[src/rtl/game_phase_if.sv]
`default_nettype none
// ============================================================================
//  Module      : game_phase_if
//  Description : Control/status bundle between the game-phase sequencer and
//                the logic that drives it (tick, start, pause in; phase
//                status out).
//  Revision    : 1.0 - initial release
// ============================================================================
interface game_phase_if #(
  parameter int TW = 8
);
  logic          tick;
  logic          start;
  logic          pause;
  logic [1:0]    game_begin;
  logic [TW-1:0] time_left;
  logic          phase_pulse;
  logic          running;

  // Stimulus / consumer side: drives the time base and buttons.
  modport master (
    output tick, start, pause,
    input  game_begin, time_left, phase_pulse, running
  );

  // Sequencer side.
  modport slave (
    input  tick, start, pause,
    output game_begin, time_left, phase_pulse, running
  );
endinterface
`default_nettype wire

[src/rtl/game_phase_ctrl.sv]
`default_nettype none
// ============================================================================
//  Module      : game_phase_ctrl
//  Description : Game-phase sequencer IDLE -> COUNT -> PLAY -> OVER, timed in
//                1 s ticks, with start/restart, pause, optional timed
//                game-over hold and a time-remaining output.
//  Revision    : 1.0 - initial release
// ============================================================================
module game_phase_ctrl #(
  parameter int COUNTDOWN_S = 4,
  parameter int PLAY_S      = 30,
  parameter int OVER_HOLD_S = 0,
  parameter int AUTO_START  = 1,
  parameter int TW          = 8
) (
  input  logic         clk,
  input  logic         reset,
  game_phase_if.slave  bus
);

  localparam logic [1:0] ST_IDLE  = 2'b00;
  localparam logic [1:0] ST_COUNT = 2'b01;
  localparam logic [1:0] ST_PLAY  = 2'b10;
  localparam logic [1:0] ST_OVER  = 2'b11;

  localparam logic [TW-1:0] COUNT_LOAD = TW'(COUNTDOWN_S);
  localparam logic [TW-1:0] PLAY_LOAD  = TW'(PLAY_S);
  localparam logic [TW-1:0] OVER_LOAD  = TW'(OVER_HOLD_S);
  localparam logic [TW-1:0] ONE        = TW'(1);

  // A zero-length countdown makes "start a game" land directly in PLAY.
  localparam logic [1:0]    ENTRY_STATE = (COUNTDOWN_S == 0) ? ST_PLAY   : ST_COUNT;
  localparam logic [TW-1:0] ENTRY_LOAD  = (COUNTDOWN_S == 0) ? PLAY_LOAD : COUNT_LOAD;
  localparam bit            AUTO        = (AUTO_START != 0);
  localparam bit            OVER_TIMED  = (OVER_HOLD_S != 0);

  logic [1:0]    state;
  logic [1:0]    state_nxt;
  logic [TW-1:0] time_left;
  logic [TW-1:0] time_left_nxt;
  logic [1:0]    game_begin;
  logic [1:0]    game_begin_nxt;
  logic          phase_pulse;
  logic          running;
  logic          start_q;
  logic          start_edge;
  logic          tick_run;

  assign start_edge = bus.start & ~start_q;
  // Timer advances in COUNT/PLAY only when not paused; a paused tick is dropped.
  assign tick_run   = bus.tick & ~bus.pause;

  // Next-state and next-timer decision for the current phase.
  always_comb begin
    state_nxt     = state;
    time_left_nxt = time_left;
    case (state)
      ST_IDLE: begin
        if (AUTO || start_edge) begin
          state_nxt     = ENTRY_STATE;
          time_left_nxt = ENTRY_LOAD;
        end
      end
      ST_COUNT: begin
        if (tick_run) begin
          if (time_left > ONE) begin
            time_left_nxt = time_left - ONE;
          end else begin
            state_nxt     = ST_PLAY;
            time_left_nxt = PLAY_LOAD;
          end
        end
      end
      ST_PLAY: begin
        if (tick_run) begin
          if (time_left > ONE) begin
            time_left_nxt = time_left - ONE;
          end else begin
            state_nxt     = ST_OVER;
            time_left_nxt = OVER_LOAD;
          end
        end
      end
      default: begin
        // OVER: a restart press beats a coincident tick; the hold ignores pause.
        if (start_edge) begin
          state_nxt     = ENTRY_STATE;
          time_left_nxt = ENTRY_LOAD;
        end else if (OVER_TIMED && bus.tick) begin
          if (time_left > ONE) begin
            time_left_nxt = time_left - ONE;
          end else begin
            state_nxt     = ST_IDLE;
            time_left_nxt = '0;
          end
        end
      end
    endcase
  end

  // Phase code seen by the mole/score/display logic, decoded from the next state.
  always_comb begin
    game_begin_nxt = 2'b00;
    case (state_nxt)
      ST_PLAY: game_begin_nxt = 2'b01;
      ST_OVER: game_begin_nxt = 2'b10;
      default: game_begin_nxt = 2'b00;
    endcase
  end

  // All state and outputs register together; start_q resets high so a held
  // button through reset is not seen as a press.
  always_ff @(posedge clk or posedge reset) begin
    if (reset) begin
      state       <= ST_IDLE;
      time_left   <= '0;
      game_begin  <= 2'b00;
      phase_pulse <= 1'b0;
      running     <= 1'b0;
      start_q     <= 1'b1;
    end else begin
      state       <= state_nxt;
      time_left   <= time_left_nxt;
      game_begin  <= game_begin_nxt;
      phase_pulse <= (state_nxt != state);
      running     <= (state_nxt == ST_COUNT) || (state_nxt == ST_PLAY);
      start_q     <= bus.start;
    end
  end

  assign bus.game_begin  = game_begin;
  assign bus.time_left   = time_left;
  assign bus.phase_pulse = phase_pulse;
  assign bus.running     = running;

endmodule
`default_nettype wire
[src/flat_wrapper.sv]
// flat-port wrapper written by rule: the top's interface ports become plain ports
module game_phase_ctrl_flat 
#(
  parameter int COUNTDOWN_S = 4,
  parameter int PLAY_S      = 30,
  parameter int OVER_HOLD_S = 0,
  parameter int AUTO_START  = 1,
  parameter int TW          = 8
)
  (clk, reset, bus_tick, bus_start, bus_pause, bus_game_begin, bus_time_left, bus_phase_pulse, bus_running);
  game_phase_if #(.TW(TW)) bus_i ();
  input  logic clk;
  input  logic reset;
  input wire logic [$bits(bus_i.tick)-1:0] bus_tick;
  input wire logic [$bits(bus_i.start)-1:0] bus_start;
  input wire logic [$bits(bus_i.pause)-1:0] bus_pause;
  output wire logic [$bits(bus_i.game_begin)-1:0] bus_game_begin;
  output wire logic [$bits(bus_i.time_left)-1:0] bus_time_left;
  output wire logic [$bits(bus_i.phase_pulse)-1:0] bus_phase_pulse;
  output wire logic [$bits(bus_i.running)-1:0] bus_running;
  assign bus_i.tick = bus_tick;
  assign bus_i.start = bus_start;
  assign bus_i.pause = bus_pause;
  assign bus_game_begin = bus_i.game_begin;
  assign bus_time_left = bus_i.time_left;
  assign bus_phase_pulse = bus_i.phase_pulse;
  assign bus_running = bus_i.running;
  game_phase_ctrl #(.COUNTDOWN_S(COUNTDOWN_S), .PLAY_S(PLAY_S), .OVER_HOLD_S(OVER_HOLD_S), .AUTO_START(AUTO_START), .TW(TW)) u_core (.clk(clk), .reset(reset), .bus(bus_i));
endmodule
[config.mk]
export PLATFORM = asap7
export DESIGN_NAME = game_phase_ctrl_flat
export DESIGN_NICKNAME = d
export VERILOG_FILES = /design/src/rtl/game_phase_if.sv /design/src/rtl/game_phase_ctrl.sv /design/src/flat_wrapper.sv
export SDC_FILE = /design/constraint.sdc
export NUM_CORES = 1
export LEC_CHECK = 0
export BUFFER_PORTS_ARGS = -buffer_cell BUFx2_ASAP7_75t_R
export CAP_MARGIN = 10
export CORE_MARGIN = 2.5
export CORE_UTILIZATION = 40
export CORNER = BC
export DETAILED_ROUTE_END_ITERATION = 16
export RECOVER_POWER = 100
export SLEW_MARGIN = 20
export SYNTH_ARGS = -nofsm -noshare
export SYNTH_HDL_FRONTEND = slang
export SYNTH_SLANG_ARGS = --single-unit
export TNS_END_PERCENT = 30
[constraint.sdc]
# times in ps, capacitances in fF
create_clock -name clk -period 180 [get_ports clk]
set_input_delay 18 -clock clk [delete_from_list [all_inputs] [get_ports clk]]
set_output_delay 18 -clock clk [all_outputs]
set_load 2 [all_outputs]
[asap7_excerpts/config.mk]
# Some lines of asap7/config.mk
# A value set with ?= is a default, which the design's own settings replace.
export DONT_USE_CELLS          = *x1p*_ASAP7* *xp*_ASAP7*
export DONT_USE_CELLS          += SDF* ICG*
export IO_PLACER_H             ?= M4
export IO_PLACER_V             ?= M5
export MIN_ROUTING_LAYER       ?= M2
export MIN_CLK_ROUTING_LAYER   ?= M4
export MAX_ROUTING_LAYER       ?= M7
[asap7_excerpts/tech.lef]
# Some lines of asap7/lef/asap7_tech_1x_201209.lef
LAYER M2
  TYPE ROUTING ;
  DIRECTION HORIZONTAL ;
  WIDTH 0.018 ;
  PITCH 0.045 0.036 ;
END M2
LAYER M3
  TYPE ROUTING ;
  DIRECTION VERTICAL ;
  PITCH 0.036 ;
  WIDTH 0.018 ;
END M3
LAYER M4
  TYPE ROUTING ;
  DIRECTION HORIZONTAL ;
  PITCH 0.048 ;
  WIDTH 0.024 ;
END M4
LAYER M5
  TYPE ROUTING ;
  DIRECTION VERTICAL ;
  PITCH 0.048 ;
  WIDTH 0.024 ;
END M5
LAYER M6
  TYPE ROUTING ;
  DIRECTION HORIZONTAL ;
  PITCH 0.064 ;
  WIDTH 0.032 ;
END M6
LAYER M7
  TYPE ROUTING ;
  DIRECTION VERTICAL ;
  PITCH 0.064 ;
  WIDTH 0.032 ;
  TYPE ROUTING ;
  DIRECTION VERTICAL ;
END M7
# Some lines of asap7/lef/asap7sc7p5t_28_R_1x_220121a.lef
SITE asap7sc7p5t
  CLASS CORE ;
  SIZE 0.054 BY 0.270 ;
END asap7sc7p5t
[asap7_excerpts/setRC.tcl]
# Some lines of asap7/setRC.tcl
# kohm/um and fF/um, for estimates until the routed wires are extracted.
set_layer_rc -layer M2 -resistance 4.62311E-02 -capacitance 1.84542E-01
set_layer_rc -layer M3 -resistance 3.63251E-02 -capacitance 1.53955E-01
set_layer_rc -layer M4 -resistance 2.03083E-02 -capacitance 1.89434E-01
set_layer_rc -layer M5 -resistance 1.93005E-02 -capacitance 1.71593E-01
set_layer_rc -layer M6 -resistance 1.18619E-02 -capacitance 1.76146E-01
set_layer_rc -layer M7 -resistance 1.25311E-02 -capacitance 1.47030E-01
set_wire_rc -signal -resistance 3.23151E-02 -capacitance 1.73323E-01
set_wire_rc -clock -resistance 5.13971E-02 -capacitance 1.44549E-01
[asap7_excerpts/cells.lib]
/* Parts of the Liberty data used for synthesis and timing (excerpt, values as in the source).
   Cells: for some kinds of gate, the type with the most total area after synthesis (run 1). Some
   cells of the worst setup path after synthesis (run 1) are included. Some of that path's arcs have
   their delay table, in full. Of an arc's conditions, only those that set its delay on the path are
   kept. Further tables are examples, with their first few index points only. All files have the
   units and conditions of the first. Other cells, attributes and tables are omitted. */
/* asap7/lib/NLDM/asap7sc7p5t_AO_RVT_FF_nldm_211120.lib.gz */
library (asap7sc7p5t_AO_RVT_FF_nldm_211120) {
  delay_model : table_lookup;
  capacitive_load_unit (1,ff);
  leakage_power_unit : "1pW";
  time_unit : "1ps";
  voltage_unit : "1V";
  nom_temperature : 0;
  nom_voltage : 0.77;
  operating_conditions (PVT_0P77V_0C) {
    process : 1;
    temperature : 0;
    voltage : 0.77;
  }
  lu_table_template (delay_template_7x7_x1) {
    variable_1 : input_net_transition;
    variable_2 : total_output_net_capacitance;
  }
  cell (AO221x2_ASAP7_75t_R) {
    area : 0.16038;
    pin (Y) {
      direction : output;
      function : "(A1 * A2) + (B1 * B2) + (C)";
      timing () {
        related_pin : "C";
        timing_sense : positive_unate;
        timing_type : combinational;
        when : "(A1 * !A2 * B1 * !B2)";
        cell_fall (delay_template_7x7_x1) {
          index_1 ("5, 10, 20, 40, 80, 160, 320");
          index_2 ("1.44, 2.88, 5.76, 11.52, 23.04, 46.08, 92.16");
          values ( \
            "25.6064, 28.5583, 33.2913, 41.2124, 55.3756, 82.4121, 135.955", \
            "26.7387, 29.6882, 34.4328, 42.3714, 56.5423, 83.5727, 137.097", \
            "28.9955, 31.9456, 36.6931, 44.6344, 58.8086, 85.8477, 139.384", \
            "33.3838, 36.3963, 41.1634, 49.1109, 63.2917, 90.3277, 143.859", \
            "40.1241, 43.2219, 48.1509, 56.2182, 70.5526, 97.6654, 151.18", \
            "50.2115, 53.44, 58.479, 66.8725, 81.3144, 108.673, 162.223", \
            "64.9532, 68.5464, 74.2001, 82.969, 97.5562, 124.822, 178.409" \
          );
        }
      }
    }
    pin (A1) {
      direction : input;
      capacitance : 0.523944;
      rise_capacitance : 0.516695;
      fall_capacitance : 0.523944;
    }
    pin (A2) {
      direction : input;
      capacitance : 0.489429;
      rise_capacitance : 0.487333;
      fall_capacitance : 0.489429;
    }
    pin (B1) {
      direction : input;
      capacitance : 0.570629;
      rise_capacitance : 0.570541;
      fall_capacitance : 0.570629;
    }
    pin (B2) {
      direction : input;
      capacitance : 0.537131;
      rise_capacitance : 0.537131;
      fall_capacitance : 0.532441;
    }
    pin (C) {
      direction : input;
      capacitance : 0.533998;
      rise_capacitance : 0.526702;
      fall_capacitance : 0.533998;
    }
  }
}
/* asap7/lib/NLDM/asap7sc7p5t_INVBUF_RVT_FF_nldm_220122.lib.gz */
library (asap7sc7p5t_INVBUF_RVT_FF_nldm_211120) {
  cell (INVx1_ASAP7_75t_R) {
    area : 0.04374;
    leakage_power () {
      value : 32.6162;
    }
    pin (Y) {
      direction : output;
      function : "!A";
    }
    pin (A) {
      direction : input;
      capacitance : 0.683716;
      rise_capacitance : 0.683678;
      fall_capacitance : 0.683716;
    }
  }
}
/* asap7/lib/NLDM/asap7sc7p5t_OA_RVT_FF_nldm_211120.lib.gz */
library (asap7sc7p5t_OA_RVT_FF_nldm_211120) {
  lu_table_template (delay_template_7x7_x1) {
    variable_1 : input_net_transition;
    variable_2 : total_output_net_capacitance;
  }
  cell (OA21x2_ASAP7_75t_R) {
    area : 0.10206;
    leakage_power () {
      value : 118.393;
    }
    pin (Y) {
      direction : output;
      function : "(A1 * B) + (A2 * B)";
      timing () {
        related_pin : "B";
        timing_sense : positive_unate;
        timing_type : combinational;
        when : "(A1 * A2)";
        cell_fall (delay_template_7x7_x1) {
          index_1 ("5, 10, 20, 40, 80, 160, 320");
          index_2 ("1.44, 2.88, 5.76, 11.52, 23.04, 46.08, 92.16");
          values ( \
            "12.4677, 14.5516, 18.2006, 25.0519, 38.4863, 65.2578, 118.72", \
            "14.1352, 16.1933, 19.8461, 26.6951, 40.1495, 66.942, 120.383", \
            "17.1927, 19.2881, 22.9558, 29.818, 43.2566, 70.0209, 123.483", \
            "21.7549, 23.9414, 27.7033, 34.6294, 48.0322, 74.7743, 128.237", \
            "28.1035, 30.4625, 34.3515, 41.3422, 54.7656, 81.5446, 135.04", \
            "36.816, 39.4501, 43.5654, 50.6303, 64.0401, 90.7739, 144.264", \
            "49.3379, 52.345, 56.8778, 64.3144, 77.808, 104.664, 157.966" \
          );
        }
      }
    }
    pin (A1) {
      direction : input;
      capacitance : 0.618357;
      rise_capacitance : 0.61012;
      fall_capacitance : 0.618357;
    }
    pin (A2) {
      direction : input;
      capacitance : 0.64849;
      rise_capacitance : 0.64849;
      fall_capacitance : 0.648421;
    }
    pin (B) {
      direction : input;
      capacitance : 0.636321;
      rise_capacitance : 0.636321;
      fall_capacitance : 0.629252;
    }
  }
}
/* asap7/lib/NLDM/asap7sc7p5t_SIMPLE_RVT_FF_nldm_211120.lib.gz */
library (asap7sc7p5t_SIMPLE_RVT_FF_nldm_250407) {
  lu_table_template (delay_template_7x7) {
    variable_1 : input_net_transition;
    variable_2 : total_output_net_capacitance;
  }
  cell (AND2x2_ASAP7_75t_R) {
    area : 0.08748;
    cell_leakage_power : 91.3895;
    leakage_power () {
      value : 91.3895;
    }
    pin (Y) {
      direction : output;
      function : "(A * B)";
    }
    pin (A) {
      direction : input;
      capacitance : 0.565527;
      rise_capacitance : 0.565527;
      fall_capacitance : 0.554236;
    }
    pin (B) {
      direction : input;
      capacitance : 0.577011;
      rise_capacitance : 0.576139;
      fall_capacitance : 0.577011;
    }
  }
  cell (AND4x2_ASAP7_75t_R) {
    area : 0.11664;
    pin (Y) {
      direction : output;
      function : "(A * B * C * D)";
      timing () {
        related_pin : "B";
        timing_sense : positive_unate;
        timing_type : combinational;
        cell_rise (delay_template_7x7) {
          index_1 ("5, 10, 20, 40, 80, 160, 320");
          index_2 ("1.44, 2.88, 5.76, 11.52, 23.04, 46.08, 92.16");
          values ( \
            "25.0869, 28.3533, 33.6849, 42.6622, 58.7168, 89.4469, 150.343", \
            "26.0284, 29.3006, 34.6245, 43.6034, 59.6647, 90.3998, 151.292", \
            "28.0405, 31.3066, 36.6259, 45.605, 61.6656, 92.4086, 153.307", \
            "31.7898, 35.1173, 40.4947, 49.5146, 65.6185, 96.3557, 157.226", \
            "37.4246, 40.7826, 46.2263, 55.3756, 71.7192, 102.561, 163.428", \
            "45.8357, 49.3269, 54.8835, 64.0628, 80.3542, 111.429, 172.51", \
            "57.8999, 61.711, 67.5984, 77.0484, 93.4662, 124.503, 185.355" \
          );
        }
      }
    }
    pin (A) {
      direction : input;
      capacitance : 0.656848;
      rise_capacitance : 0.655768;
      fall_capacitance : 0.656848;
    }
    pin (B) {
      direction : input;
      capacitance : 0.613642;
      rise_capacitance : 0.613642;
      fall_capacitance : 0.602716;
    }
    pin (C) {
      direction : input;
      capacitance : 0.611367;
      rise_capacitance : 0.611367;
      fall_capacitance : 0.600087;
    }
    pin (D) {
      direction : input;
      capacitance : 0.629098;
      rise_capacitance : 0.629098;
      fall_capacitance : 0.616871;
    }
  }
}
/* asap7/lib/NLDM/asap7sc7p5t_SEQ_RVT_FF_nldm_220123.lib */
library (asap7sc7p5t_SEQ_RVT_FF_nldm_220123) {
  power_lut_template (passive_power_template_7x1) {
    variable_1 : input_transition_time;
  }
  cell (DFFASRHQNx1_ASAP7_75t_R) {
    area : 0.37908;
    leakage_power () {
      value : 190.671;
    }
    pin (QN) {
      direction : output;
      function : "IQN";
    }
    pin (CLK) {
      direction : input;
      capacitance : 0.503152;
      rise_capacitance : 0.503152;
      fall_capacitance : 0.502958;
      internal_power () {
        when : "(!D * !RESETN * !SETN * !QN)";
        rise_power (passive_power_template_7x1) {
          index_1 ("5, 10, 20");
          values ( \
            "0.3345, 0.32966, 0.324972" \
          );
        }
      }
    }
    pin (D) {
      direction : input;
      capacitance : 0.623429;
      rise_capacitance : 0.623429;
      fall_capacitance : 0.620511;
    }
    pin (RESETN) {
      direction : input;
      capacitance : 0.802909;
      rise_capacitance : 0.802909;
      fall_capacitance : 0.800303;
    }
    pin (SETN) {
      direction : input;
      capacitance : 1.16446;
      rise_capacitance : 1.16211;
      fall_capacitance : 1.16446;
    }
    ff (IQN,IQNN) {
      clear : "!SETN";
      clocked_on : "CLK";
      next_state : "!D";
      preset : "!RESETN";
    }
  }
}
=== Word level (Yosys, flattened, before mapping) ===
Cells that the tools add are included.

* Reductions and logical operators: 4
* Bitwise gates (word level): 4
* Multiplexer cells: 13
* Magnitude comparators: 1
* Add/sub/neg operators: 1
* Equality and inequality tests: 8

{| class="wikitable"
|+ Operators with widths
! cell !! count
|-
| $mux W8 || 5
|-
| $pmux W8 S3 || 1
|-
| $mux W2 || 5
|-
| $gt A8 B1 Y1 const B || 1
|-
| $sub A8 B1 Y8 const B || 1
|-
| $eq A2 B2 Y1 const B || 3
|-
| $pmux W2 S3 || 1
|-
| $eq A2 B1 Y1 const B || 2
|-
| $ne A2 B1 Y1 const B || 2
|-
| $pmux W2 S2 || 1
|-
| $reduce_bool A4 Y1 || 1
|-
| $reduce_and A3 Y1 || 1
|-
| $and A1 B1 Y1 || 2
|-
| $logic_not A2 Y1 || 1
|-
| $ne A2 B2 Y1 || 1
|-
| $not A1 Y1 || 2
|-
| $logic_or A1 B1 Y1 || 1
|}

* Register bits after elaboration: 15
* Output and inout port bits: 12
* Bits of input ports: 5
* Word-level logic and storage cells: 37

=== Depth between registers and ports, before layout ===
Gate-level depths: netlist (run 1).

* Word-level depth: 6
* Gate-level depth with buffers: 5
* Gate-level depth less buffers: 5

=== Least setup slack after synthesis (run 1) ===
OpenSTA, ideal clock, no wires.

* Path type: reg-to-reg
* Start: register u_core.time_left[4], in the netlist u_core.bus.time_left[4]
* End: register u_core.time_left[3], in the netlist u_core.bus.time_left[3]
* Arrival: 170.6 ps
* Cell stages (with the launch flop): 6
* Slack: 3.5 ps
* Period minus slack after synthesis: 176.5 ps
* Setup time: 5.8 ps
* Required time: 174.2 ps
* Path buffers: 0
* Path through: DFFASRHQNx1 -> AND4x2 -> AND5x1 -> AOI211x1 -> OA21x2 -> AO221x2

* Word-level cells in the longest chain between the ends: 4
* Elaborated cells between the ends (all ways): 6
* Classes of those cells: order compare: 1; mux: 5

{| class="wikitable"
|+ RTL lines
! item !! line !! source
|-
| start, declared || game_phase_ctrl.sv:39 || <nowiki>logic [TW-1:0] time_left;</nowiki>
|-
| start signal, assigned || game_phase_ctrl.sv:123 || <nowiki>time_left <= time_left_nxt;</nowiki>
|-
| $gt A8 B1 Y1 * || game_phase_ctrl.sv:66, game_phase_ctrl.sv:76 ||
|-
| $mux W8 (on tied branches) || game_phase_ctrl.sv:76, game_phase_ctrl.sv:66 ||
|-
| $mux W8 (on tied branches) || game_phase_ctrl.sv:75, game_phase_ctrl.sv:65 ||
|-
| $pmux W8 S3 * || game_phase_ctrl.sv:57 || <nowiki>case (state)</nowiki>
|}

Every way passes the cells marked *; elsewhere a longest branch is shown, timed or not. The select of a mux whose other input is x is not followed.
A chain may end at the register's enable or synchronous reset.

=== Final worst setup path (run 1) ===
* Start: register u_core.time_left[3], in the netlist u_core.bus.time_left[3]
* End: register u_core.time_left[3], in the netlist u_core.bus.time_left[3]

* Word-level cells in the longest chain between the ends: 4
* Elaborated cells between the ends (all ways): 7
* Classes of those cells: add/sub: 1; order compare: 1; mux: 5

{| class="wikitable"
|+ RTL lines
! item !! line
|-
| $sub A8 B1 Y8 / $gt A8 B1 Y1 (equally long branches) || n/a
|-
| $mux W8 (on tied branches) || game_phase_ctrl.sv:76, game_phase_ctrl.sv:66
|-
| $mux W8 (on tied branches) || game_phase_ctrl.sv:75, game_phase_ctrl.sv:65
|-
| $pmux W8 S3 * || game_phase_ctrl.sv:57
|}

Marked as above.

=== The excerpt's cells in the synthesized netlist (run 1) ===
{| class="wikitable"
|+ Cells by type
! cell !! count !! area of all instances (sq um)
|-
| DFFASRHQNx1 || 15 || 5.686
|-
| INVx1 || 18 || 0.787
|-
| OA21x2 || 6 || 0.612
|-
| AND2x2 || 6 || 0.525
|-
| AO221x2 || 2 || 0.321
|-
| AND4x2 || 1 || 0.117
|-
| other types (18) || 38 || 3.849
|-
| total || 86 || 11.897
|}

=== Worst setup path after synthesis (run 1), arc by arc ===
OpenSTA, ideal clock, no wires.

* Path type: reg-to-reg
* Launch clock arrival: 0.0 ps

{| class="wikitable"
|+ Arc by arc
! cell !! pins !! edge in and out !! input slew (ps) !! fanout !! output load (fF) !! arc delay (ps) !! arrival at the output (ps)
|-
| DFFASRHQNx1 || CLK->QN || rise->rise || 0.0 || 5 || 3.57 || 47.1 || 47.1
|-
| AND4x2 || B->Y || rise->rise || 31.4 || 3 || 2.20 || 31.9 || 79.0
|-
| AND5x1 || E->Y || rise->rise || 14.7 || 1 || 0.96 || 31.1 || 110.1
|-
| AOI211x1 || B->Y || rise->fall || 14.2 || 6 || 3.37 || 15.8 || 125.9
|-
| OA21x2 || B->Y || fall->fall || 41.4 || 1 || 0.53 || 20.6 || 146.5
|-
| AO221x2 || C->Y || fall->fall || 5.9 || 1 || 0.62 || 24.1 || 170.6
|}

* Arrival: 170.6 ps
* Required time: 174.2 ps
* Slack: 3.5 ps

==> summary.md, run 1 <==
| Metric | Value |
|---|---|
| Fin Clk Skew | `around 2 ps` |
| Hold depth | `3` |
| Cells on worst reg2reg path | `5` |
| Critical Path AT | `a little over 200 ps` |
| PwrDens | `~38000 nW/um^2` |
| Vias in the first global route | `874` |
| Die Y | `approximately 10 microns` |
| Grt total ovfl | `0` |
| Synthesized flop and latch total | `15` |
| Vias per inst | `around 5.3` |
| Routed length per instance | `approximately 1.5 microns` |
| CTS tree | `built` |
| Slew HR | `between 80% and 90%` |
| Critical path required time | `between 200 and 250 ps` |
| Share of cells above drive strength 1 | `a little under two fifths` |
| Syn avg cell area | `0.138 sq um` |
| CTS Buffer Depth | `2` |
| Worst skew pair latency | `between 30 and 40 ps` |
| Crit. Startpoint | `u_core.bus.time_left[3]` |
| Crit Path Max Fanout | `6` |
| Synth top area cells | `DFFASRHQNx1, INVx1, OA21x2` |
| Post-CTS sizing | `0` |
| Crit share post-route | `96.9%` |
| CTS sink count | `15` |
| # rows | `19` |
| DR WL M4 | `around 32 microns` |
| Placeable Area | `between 20 and 30 sq um` |
| Synthesized instance count | `between 80 and 90` |
| Die area | `between 100 and 150 sq um` |
| Yosys top cell by area | `DFFASRHQNx1` |
| Boundary Pins | `17` |
| Number of buffers added on ports | `16` |
| Max-slew violations | `0` |
| Total Routing Usage GR | `approximately 2.9%` |
| Area grow syn2layout | `34.3%` |
| Min Tclk post-route | `around 170 ps` |
| Worst-Margin Slew | `~50 ps` |
| Mapped Area | `roughly 12 sq um` |
| Crit Path Class | `flip-flop to flip-flop` |
| Final count of negative-setup-slack endpoints | `0` |
| Sequential area share after synthesis | `between 40% and 50%` |
| Root Driver | `BUFx2` |
| Overall power | `0.599 mW` |
| Leak | `between 7 and 8 nW` |
| Ant. Diodes | `0` |
| Top cells by count, synth | `INVx1, DFFASRHQNx1` |
| Fmax | `~5700 MHz` |
| Status | `complete, no violations` |
| Cell with the most instances after synthesis | `INVx1` |
| H-tree depth | `1` |
| Critical Path Sink Type | `flip-flop` |
| Synth top area share | `47.8%` |
| Clk pin slew, worst setup/hold paths | `slightly below 20 ps` |
| Post-DP HPWL | `about 210 microns` |
| Cell variety after synth | `24` |
| Critical Path Source Type | `flip-flop` |
| Async SR Flop Fraction | `100%` |
| WL M2 | `88 microns` |
| Final Hold Vio Count | `0` |
| Max_cap viols | `0` |
| Drt first pass iters | `4` |
| Global-route wire length before repair | `slightly above 400 microns` |
| DRT antenna net count | `0` |
| Maximum number of pins on one net before global-route repair | `16` |
| DR vias | `908` |
| Critical R2R Launch | `u_core.bus.time_left[3]` |
| Worst hold slack | `a little under 9 ps` |
| Hold Startpoint | `bus_start` |
| Setup TNS Final | `0 ps` |
| Synth Flop Type | `DFFASRHQNx1` |
| Die Wd | `approximately 10 microns` |
| Initial core utilization | `between 40% and 50%` |
| RePlAce Congestion | `0.462` |
| RSZ-0062 raised after global routing | `false` |
| Routed WL | `between 200 and 300 microns` |
| TritonCTS Buffers | `3` |
| Maximum VDD drop | `between 15 and 20 mV` |
| M3 WL | `~120 microns` |
| R2R Setup Slk | `about 5.6 ps` |
| Worst Hold Class | `input port to flip-flop` |
| Yosys warnings | `1` |
| 1st-iter DRT viols | `16` |
| DR DRC count | `0` |
| Final Net Count | `between 100 and 150` |
## area by class of cell
cell class / instances / area, sq um
multi-input cells: 52 / 5.38
flip-flops and latches: 15 / 5.69
inverters: 18 / 0.787
clock buffers: 4 / 0.292
well taps: 38 / 1.11
tie cells: 15 / 0.656
repair buffers: 28 / 2.07
fillers: 167 / 11.7
## flip-flops by register name (all words and copies together), names as in the netlist
register,flops
u_core.start_q,1
u_core.bus.time_left,8
u_core.bus.game_begin,2
u_core.state,2
u_core.bus.phase_pulse,1
u_core.bus.running,1
## cell usage in the layout (no fill, tap or decap), drive strengths merged
cell       Yosys  final
BUF            0     32
INV           18     18
DFFASRHQN     15     15
TIEHI          1     15
AND2           6      6
NAND2          6      6
OA21           6      6
AO21           6      6
NOR2           4      4
AND3           3      3
OR3            3      3
AO221          2      2
OR2            2      2
OAI22          2      2
OAI21          2      2
AND4           2      2
OA211          1      1
NOR3           1      1
AND5           1      1
AOI211         1      1
AOI21          1      1
AO22           1      1
AO32           1      1
AOI22          1      1
## worst max-delay path, cell delays in order, from the launching register on
cell	delay [ps]
DFFASRHQNx1	46
AND4x2	30
AND5x1	31
AOI211x1	18
OA21x2	22
AO221x2	25
## path summary, 6_finish.rpt
kind | endpoint
worst min-delay path | u_core.start_q
max in group asynchronous | u_core.start_q
min in group asynchronous | u_core.bus.running
worst min register to register | u_core.bus.time_left[6]
worst max-delay path | u_core.bus.time_left[3]
worst max register to register | u_core.bus.time_left[3]
## report_power, final
group          internal, mW  switching [mW]  total [mW]
logic                 0.158           0.174       0.332
clock network        0.0296          0.0398      0.0694
registers             0.165          0.0326       0.198
total                 0.352           0.247       0.599
## through the flow
stage	util [%]	setup WS, ps	area (sq um)	instances
6_report	57.7	5.65	16.0	170
5_1_grt	57.7	2.19	16.0	170
4_1_cts	57.8	4.74	16.0	169
3_5_place_dp	56.2	6.40	15.6	163
3_3_place_gp	56.2	5.35	15.6	163
2_1_floorplan	-	3.52	12.5	100
## metal layers
metal	GRT usage [%]	part of all wire, %	up-vias
M1	-	-	365
M4	1.67	13	13
M5	1.10	3.6	0
M3	5.66	48	57
M2	5.52	35	473
M7	0	0	-
M6	0	0	0
## timing repair
item                                   in CTS  in global routing
hold buffers                                2                  1
endpoints found under the hold margin       1                  2
setup buffers                               0                  0
## logic make-up (layout without fill, tap and decap cells)
group	count (synthesis)	in the layout	share of synthesized area (%)
AOI/OAI and AO/OA	24	24	23.4
buffers and inverters	18	50	6.62
DFF	15	15	47.8
other	1	15	0.368
and+or+nand+nor	28	28	21.8
(Power assumes the default switching activity.)
==> run 2: changes to the inputs <==
BUFFER_PORTS_ARGS = unset   (was -buffer_cell BUFx2_ASAP7_75t_R)
DONT_BUFFER_PORTS = 1   (was unset)
GPL_TIMING_DRIVEN = 0   (was unset)
==> summary.md, run 2 (synthesized netlist as in run 1, its figures left out) <==
| Metric | Value |
|---|---|
| Area grow syn2layout | `23.5%` |
| Global-route wire length before repair | `371 microns (-8.6%)` |
| RSZ-0062 raised after global routing | `true` |
| DRT antenna net count | `0 (unchanged)` |
| Buf/Inv on CP | `0 (unchanged)` |
| Worst skew pair latency | `33 ps (about the same)` |
| Most frequent cells in the layout | `INVx1, DFFASRHQNx1, TIEHIx1` |
| DR vias | `834 (-8.1%)` |
| Worst hold slack | `2.96 ps (-5.94 ps)` |
| Grt total ovfl | `0 (unchanged)` |
| Fin Clk Skew | `2.68 ps (+0.711 ps)` |
| Cells after DPL | `138 (-15%)` |
| Crit Path Class | `flip-flop to flip-flop` |
| Core Util, Final | `53.1% (-4.6 points)` |
| Overall power | `0.554 mW (-7.5%)` |
| Critical Path Stages | `5 (unchanged)` |
| Critical Path Source Type | `flip-flop` |
| H-tree depth | `1 (unchanged)` |
| Initial core utilization | `42.9% (unchanged)` |
| Min Tclk post-route | `179 ps (+4.37 ps)` |
| Max-slew violations | `0 (unchanged)` |
| Routed length per instance | `1.53 microns (+3.4%)` |
| Critical Path Sink Type | `flip-flop` |
| Leak | `6.65 nW (-13%)` |
| Filler Cell Count | `171 (+2.4%)` |
| Total Routing Usage GR | `2.63% (-0.22 points)` |
| Fmax | `5600 MHz (-2.4%)` |
| Slew HR | `70.5% (-14 points)` |
| Worst-Margin Slew | `94.3 ps (+44.7 ps)` |
| Die area | `109 sq um (unchanged)` |
| Placed cell area | `13.6 sq um (-13%)` |
| RePlAce Congestion | `0.468 (+1.4%)` |
| Root Driver | `BUFx2` |
| Final Hold Vio Count | `0 (unchanged)` |
| Finished Cell Area | `14.7 sq um (-8.0%)` |
| Worst Hold Class | `input port to asynchronous set/reset pin` |
| Clk pin slew, worst setup/hold paths | `23 ps (+4 ps)` |
| CP max stage delay | `52 ps (+6 ps)` |
| Die Wd | `10.5 microns (unchanged)` |
| Crit Path Max Fanout | `6 (unchanged)` |
| Slowest-stage cell, CP | `DFFASRHQNx1` |
| Commonest non-fill, non-tap cell in the layout | `INVx1` |
| Cells on worst reg2reg path | `5 (unchanged)` |
| Post-DP HPWL | `186 microns (-11%)` |
| Maximum VDD drop | `12.0 mV (-21%)` |
| Share of cells above drive strength 1 | `28.1% (-9.8 points)` |
| Setup TNS Final | `0 ps (unchanged)` |
| Vias in the first global route | `802 (-8.2%)` |
| Final Net Count | `120 (-13%)` |
| Max_cap viols | `0 (unchanged)` |
| Top Registers | `u_core.bus.time_left x8, u_core.bus.game_begin x2, u_core.state x2` |
| Die Y | `10.5 microns (unchanged)` |
| Setup WS post-layout | `1.28 ps (-4.37 ps)` |
| Crit share post-route | `99.3% (+2.4 points)` |
| R2R Setup Slk | `1 ps (-4 ps)` |
| CTS tree | `built` |
| TritonCTS Buffers | `3 (unchanged)` |
| Ant. Diodes | `0 (unchanged)` |
| Routed WL | `233 microns (-7.5%)` |
| Critical R2R Launch | `u_core.bus.time_left[5]` |
| CTS Buffer Depth | `2 (unchanged)` |
| PwrDens | `37700 nW/um^2 (+0.55%)` |
| Crit path cell chain | `AND4x2 > AND5x1 > AOI211x1 > OA21x2 > AO221x2` |
| Largest register FFs | `8 (unchanged)` |
| Final count of negative-setup-slack endpoints | `0 (unchanged)` |
| Placeable Area | `27.7 sq um (unchanged)` |
| # rows | `19 (unchanged)` |
| Placement Setup Slack | `-3.95 ps (-10.4 ps)` |
| 1st-iter DRT viols | `29 (+13)` |
| Largest reg by FF count | `u_core.bus.time_left` |
| Drt first pass iters | `2 (-2)` |
| Crit. Startpoint | `u_core.bus.time_left[5]` |
| Critical Path AT | `210 ps (+6 ps)` |
| Number of buffers added on ports | `0 (-16)` |
| Top delay family on crit path | `compound AO/OA/AOI/OAI gates` |
| Critical path required time | `211 ps (about the same)` |
| Boundary Pins | `17 (unchanged)` |
| Maximum number of pins on one net before global-route repair | `16 (unchanged)` |
| CTS sink count | `15 (unchanged)` |
| Crit path capture | `u_core.bus.time_left[3]` |
| End of the worst register-to-register path | `u_core.bus.time_left[3]` |
| Status | `complete, no violations` |
| Non-filler cells, final | `152 (-11%)` |
| Vias per inst | `5.49 (+2.7%)` |
| DR DRC count | `0 (unchanged)` |
run 2: layer usage:
metal	wire (microns)	vias up	track usage (%)
M3	106	39	4.91
M1	-	329	-
M4	31	10	1.93
M5	11	0	0.992
M2	83	456	5.13
M7	0	-	0
M6	0	0	0
run 2: worst min path at each step:
stage | slack (ps) | cells past startpoint | end | from
floorplan | 8 | 0 | u_core.start_q | bus_start
CTS | 0.006 | 3 | u_core.bus.game_begin[0] | bus_tick
finish | 3 | 2 | u_core.bus.running | reset
detailed placement | 8 | 0 | u_core.start_q | bus_start
global placement | 8 | 0 | u_core.start_q | bus_start
global route | 3 | 2 | u_core.bus.game_begin[0] | reset
run 2: where the power goes:
part,switching [mW],internal [mW],leakage (nW)
combinational,0.149,0.123,4.78
sequential,0.0456,0.165,1.68
clock,0.0459,0.0262,0.196
total,0.241,0.314,6.65
run 2: repair_timing:
action                                  in CTS  in global routing
setup buffers                                1                  4
gates cloned                                 0                  0
hold endpoints to repair                    15                  1
hold buffers                                 4                  1
pin swaps                                    3                  2
gates resized for setup                      0                  0
endpoints found under the setup margin       3                  6
run 2: cell type report:
type / count / area, sq um / share of cell area, %
inverters: 18 / 0.787 / 5.36
well taps: 38 / 1.11 / 7.54
clock inverters: 1 / 0.0875 / 0.595
clock buffers: 3 / 0.219 / 1.49
flip-flops and latches: 15 / 5.69 / 38.7
multi-input cells: 52 / 5.38 / 36.6
repair buffers: 10 / 0.773 / 5.26
tie cells: 15 / 0.656 / 4.46
run 2: worst reg2reg max path, stage by stage (launching register included):
cell and delay (ps):
DFFASRHQNx1 52, AND4x2 32, AND5x1 28, AOI211x1 18
OA21x2 23, AO221x2 25
==> run 3: changes to the inputs <==
CELL_PAD_IN_SITES_DETAIL_PLACEMENT = 0   (was unset)
CELL_PAD_IN_SITES_GLOBAL_PLACEMENT = 2   (was unset)
CORE_UTILIZATION = 39   (was 40)
PLACE_DENSITY_LB_ADDON = 0.1   (was unset)
==> summary.md, run 3 (synthesized netlist as in run 1, its figures left out) <==
| Metric | Value |
|---|---|
| Status | `complete, no violations` |
| Placed cell area | `13.6 sq um (unchanged)` |
| Hold Startpoint | `bus_tick` |
| Global-route wire length before repair | `395 microns (+6.5%)` |
| Hold depth | `3` |
| Fin Clk Skew | `2.36 ps (-0.327 ps)` |
| Crit Path Max Fanout | `6 (unchanged)` |
| Non-filler cells, final | `151 (-0.66%)` |
| Max-slew violations | `0 (unchanged)` |
| Largest reg by FF count | `u_core.bus.time_left` |
| Fmax | `5640 MHz (+0.74%)` |
| DR vias | `842 (+0.96%)` |
| Slowest-stage cell, CP | `DFFASRHQNx1` |
| Largest register FFs | `8 (unchanged)` |
| Die Wd | `10.5 microns (+0.67%)` |
| Boundary Pins | `17 (unchanged)` |
| Maximum number of pins on one net before global-route repair | `16 (unchanged)` |
| Routed WL | `242 microns (+3.9%)` |
| Die Y | `10.5 microns (+0.67%)` |
| Cells after DPL | `138 (unchanged)` |
| Crit path cell chain | `AND4x2 > AND5x1 > AOI211x1 > OA21x2 > AO221x2` |
| Number of buffers added on ports | `0 (unchanged)` |
| CTS Buffer Depth | `2 (unchanged)` |
| Ant. Diodes | `0 (unchanged)` |
| RSZ-0062 raised after global routing | `true` |
| Clk pin slew, worst setup/hold paths | `20 ps (-3 ps)` |
| DRT antenna net count | `0 (unchanged)` |
| Top delay family on crit path | `compound AO/OA/AOI/OAI gates` |
| End of the worst register-to-register path | `u_core.bus.time_left[3]` |
| Hold endpoint | `u_core.bus.game_begin[0]` |
| CP max stage delay | `51 ps (about the same)` |
| Vias in the first global route | `789 (-1.6%)` |
| Root Driver | `BUFx2` |
| # rows | `19 (unchanged)` |
| Leak | `6.60 nW (-0.77%)` |
| Critical path required time | `210 ps (about the same)` |
| Top Registers | `u_core.bus.time_left x8, u_core.bus.game_begin x2, u_core.state x2` |
| Max_cap viols | `0 (unchanged)` |
| Overall power | `0.550 mW (-0.76%)` |
| Min Tclk post-route | `177 ps (-1.32 ps)` |
| Grt total ovfl | `0 (unchanged)` |
| R2R Setup Slk | `3 ps (about the same)` |
| Worst skew pair latency | `32 ps (about the same)` |
| Die area | `111 sq um (+1.3%)` |
| Drt first pass iters | `2 (unchanged)` |
| Crit Path Class | `flip-flop to flip-flop` |
| Critical Path Sink Type | `flip-flop` |
| Switching power | `0.234 mW (-2.6%)` |
| Int Pwr | `0.316 mW (+0.69%)` |
| 1st-iter DRT viols | `22 (-24%)` |
| Initial core utilization | `42.5% (-0.43 points)` |
| Final count of negative-setup-slack endpoints | `0 (unchanged)` |
| Seq pwr share | `37.6% (-0.4 points)` |
| Slew HR | `71.2% (+0.70 points)` |
| Finished Cell Area | `14.6 sq um (-0.59%)` |
| Worst hold slack | `2.71 ps (-0.244 ps)` |
| Clock share of power | `12.7% (-0.3 points)` |
| Maximum VDD drop | `14.0 mV (+16%)` |
| CTS tree | `built` |
| Post-DP HPWL | `190 microns (+2.5%)` |
| Final Hold Vio Count | `0 (unchanged)` |
| Total Routing Usage GR | `2.80% (+0.17 points)` |
| Placeable Area | `28.0 sq um (+1.0%)` |
| H-tree depth | `1 (unchanged)` |
| Worst-Margin Slew | `92.1 ps (-2.24 ps)` |
| Share of cells above drive strength 1 | `28.3% (+0.25 points)` |
| Critical Path Stages | `5 (unchanged)` |
| Critical Path AT | `208 ps (-2 ps)` |
| Critical Path Source Type | `flip-flop` |
| Vias per inst | `5.58 (+1.6%)` |
| CTS sink count | `15 (unchanged)` |
| Critical R2R Launch | `u_core.bus.time_left[5]` |
| Routed length per instance | `1.60 microns (+4.6%)` |
| Area grow syn2layout | `22.8%` |
| Worst Hold Class | `input port to flip-flop` |
| Cells on worst reg2reg path | `5 (unchanged)` |
| Core Util, Final | `52.2% (-0.84 points)` |
| TritonCTS Buffers | `3 (unchanged)` |
| DR DRC count | `0 (unchanged)` |
| RePlAce Congestion | `0.481 (+2.8%)` |
| Buf/Inv on CP | `0 (unchanged)` |
| Most frequent cells in the layout | `INVx1, DFFASRHQNx1, TIEHIx1` |
| Filler Cell Count | `164 (-4.1%)` |
| Switch share | `42.6% (-0.83 points)` |
| Combinational Power Share | `49.7% (+0.7 points)` |
| Commonest non-fill, non-tap cell in the layout | `INVx1` |
| Crit share post-route | `98.6% (-0.73 points)` |
| PwrDens | `37600 nW/um^2 (-0.17%)` |
| Final Net Count | `119 (-0.83%)` |
-- run 3: cell types whose count changed in the layout (fill, tap and decap cells not counted), sizes merged --
cell and delta:
INV -1
-- run 3: routing by layer --
metal,up-vias,track usage (%),routed length (microns),part of all wire [%]
M7,-,0,0,0
M6,0,0,0,0
M5,0,0.808,6,2.5
M4,9,1.93,29,12
M3,43,5.11,111,46
M2,463,5.91,94,39
M1,327,-,-,-
-- run 3: metrics by stage --
step / setup slack (ps) / TNS, ps
2_1_floorplan: 3.52 / 0
3_3_place_gp: -4.68 / -9.30
3_5_place_dp: -5.97 / -11.7
4_1_cts: -1.65 / -3.25
5_1_grt: -2.32 / -4.31
6_report: 2.60 / 0
-- run 3: area by class of cell --
class	instances	area [sq um]	area share, %
Multi-Input combinational cell	52	5.38	36.8
Sequential cell	15	5.69	38.9
Tie cell	15	0.656	4.49
Tap cell	38	1.11	7.58
Timing Repair Buffer	9	0.685	4.69
Inverter	18	0.802	5.49
Clock buffer	4	0.292	2.00
-- run 3: tightest hold or removal path: cells and delay by family --
kind	cells	cell delay (ps)
and+or+nand+nor	2	17
AOI/OAI and AO/OA	1	11
-- run 3: what timing repair did --
item	CTS	global route
hold endpoints to repair	15	0
gates resized for setup	0	1
setup endpoints to repair	3	7
setup buffers	3	2
pin swaps	3	2
hold buffers	4	0
-- run 3: power by group through the flow --
stage / Combinational [mW] / Clock (mW) / Sequential [mW]
2_1_floorplan: 0.221 / 0 / 0.214
3_3_place_gp: 0.242 / 0 / 0.221
3_5_place_dp: 0.244 / 0 / 0.222
4_1_cts: 0.269 / 0.0722 / 0.211
5_1_grt: 0.290 / 0.0759 / 0.212
6_report: 0.273 / 0.0699 / 0.207
-- run 3: worst max-delay path by stage --
stage                            startpoint                      end  slack [ps]
floorplan           u_core.bus.time_left[4]  u_core.bus.time_left[3]           4
global placement    u_core.bus.time_left[4]  u_core.bus.time_left[3]          -5
detailed placement  u_core.bus.time_left[4]  u_core.bus.time_left[3]          -6
CTS                 u_core.bus.time_left[5]  u_core.bus.time_left[4]          -2
global route        u_core.bus.time_left[5]  u_core.bus.time_left[4]          -2
finish              u_core.bus.time_left[5]  u_core.bus.time_left[3]           3
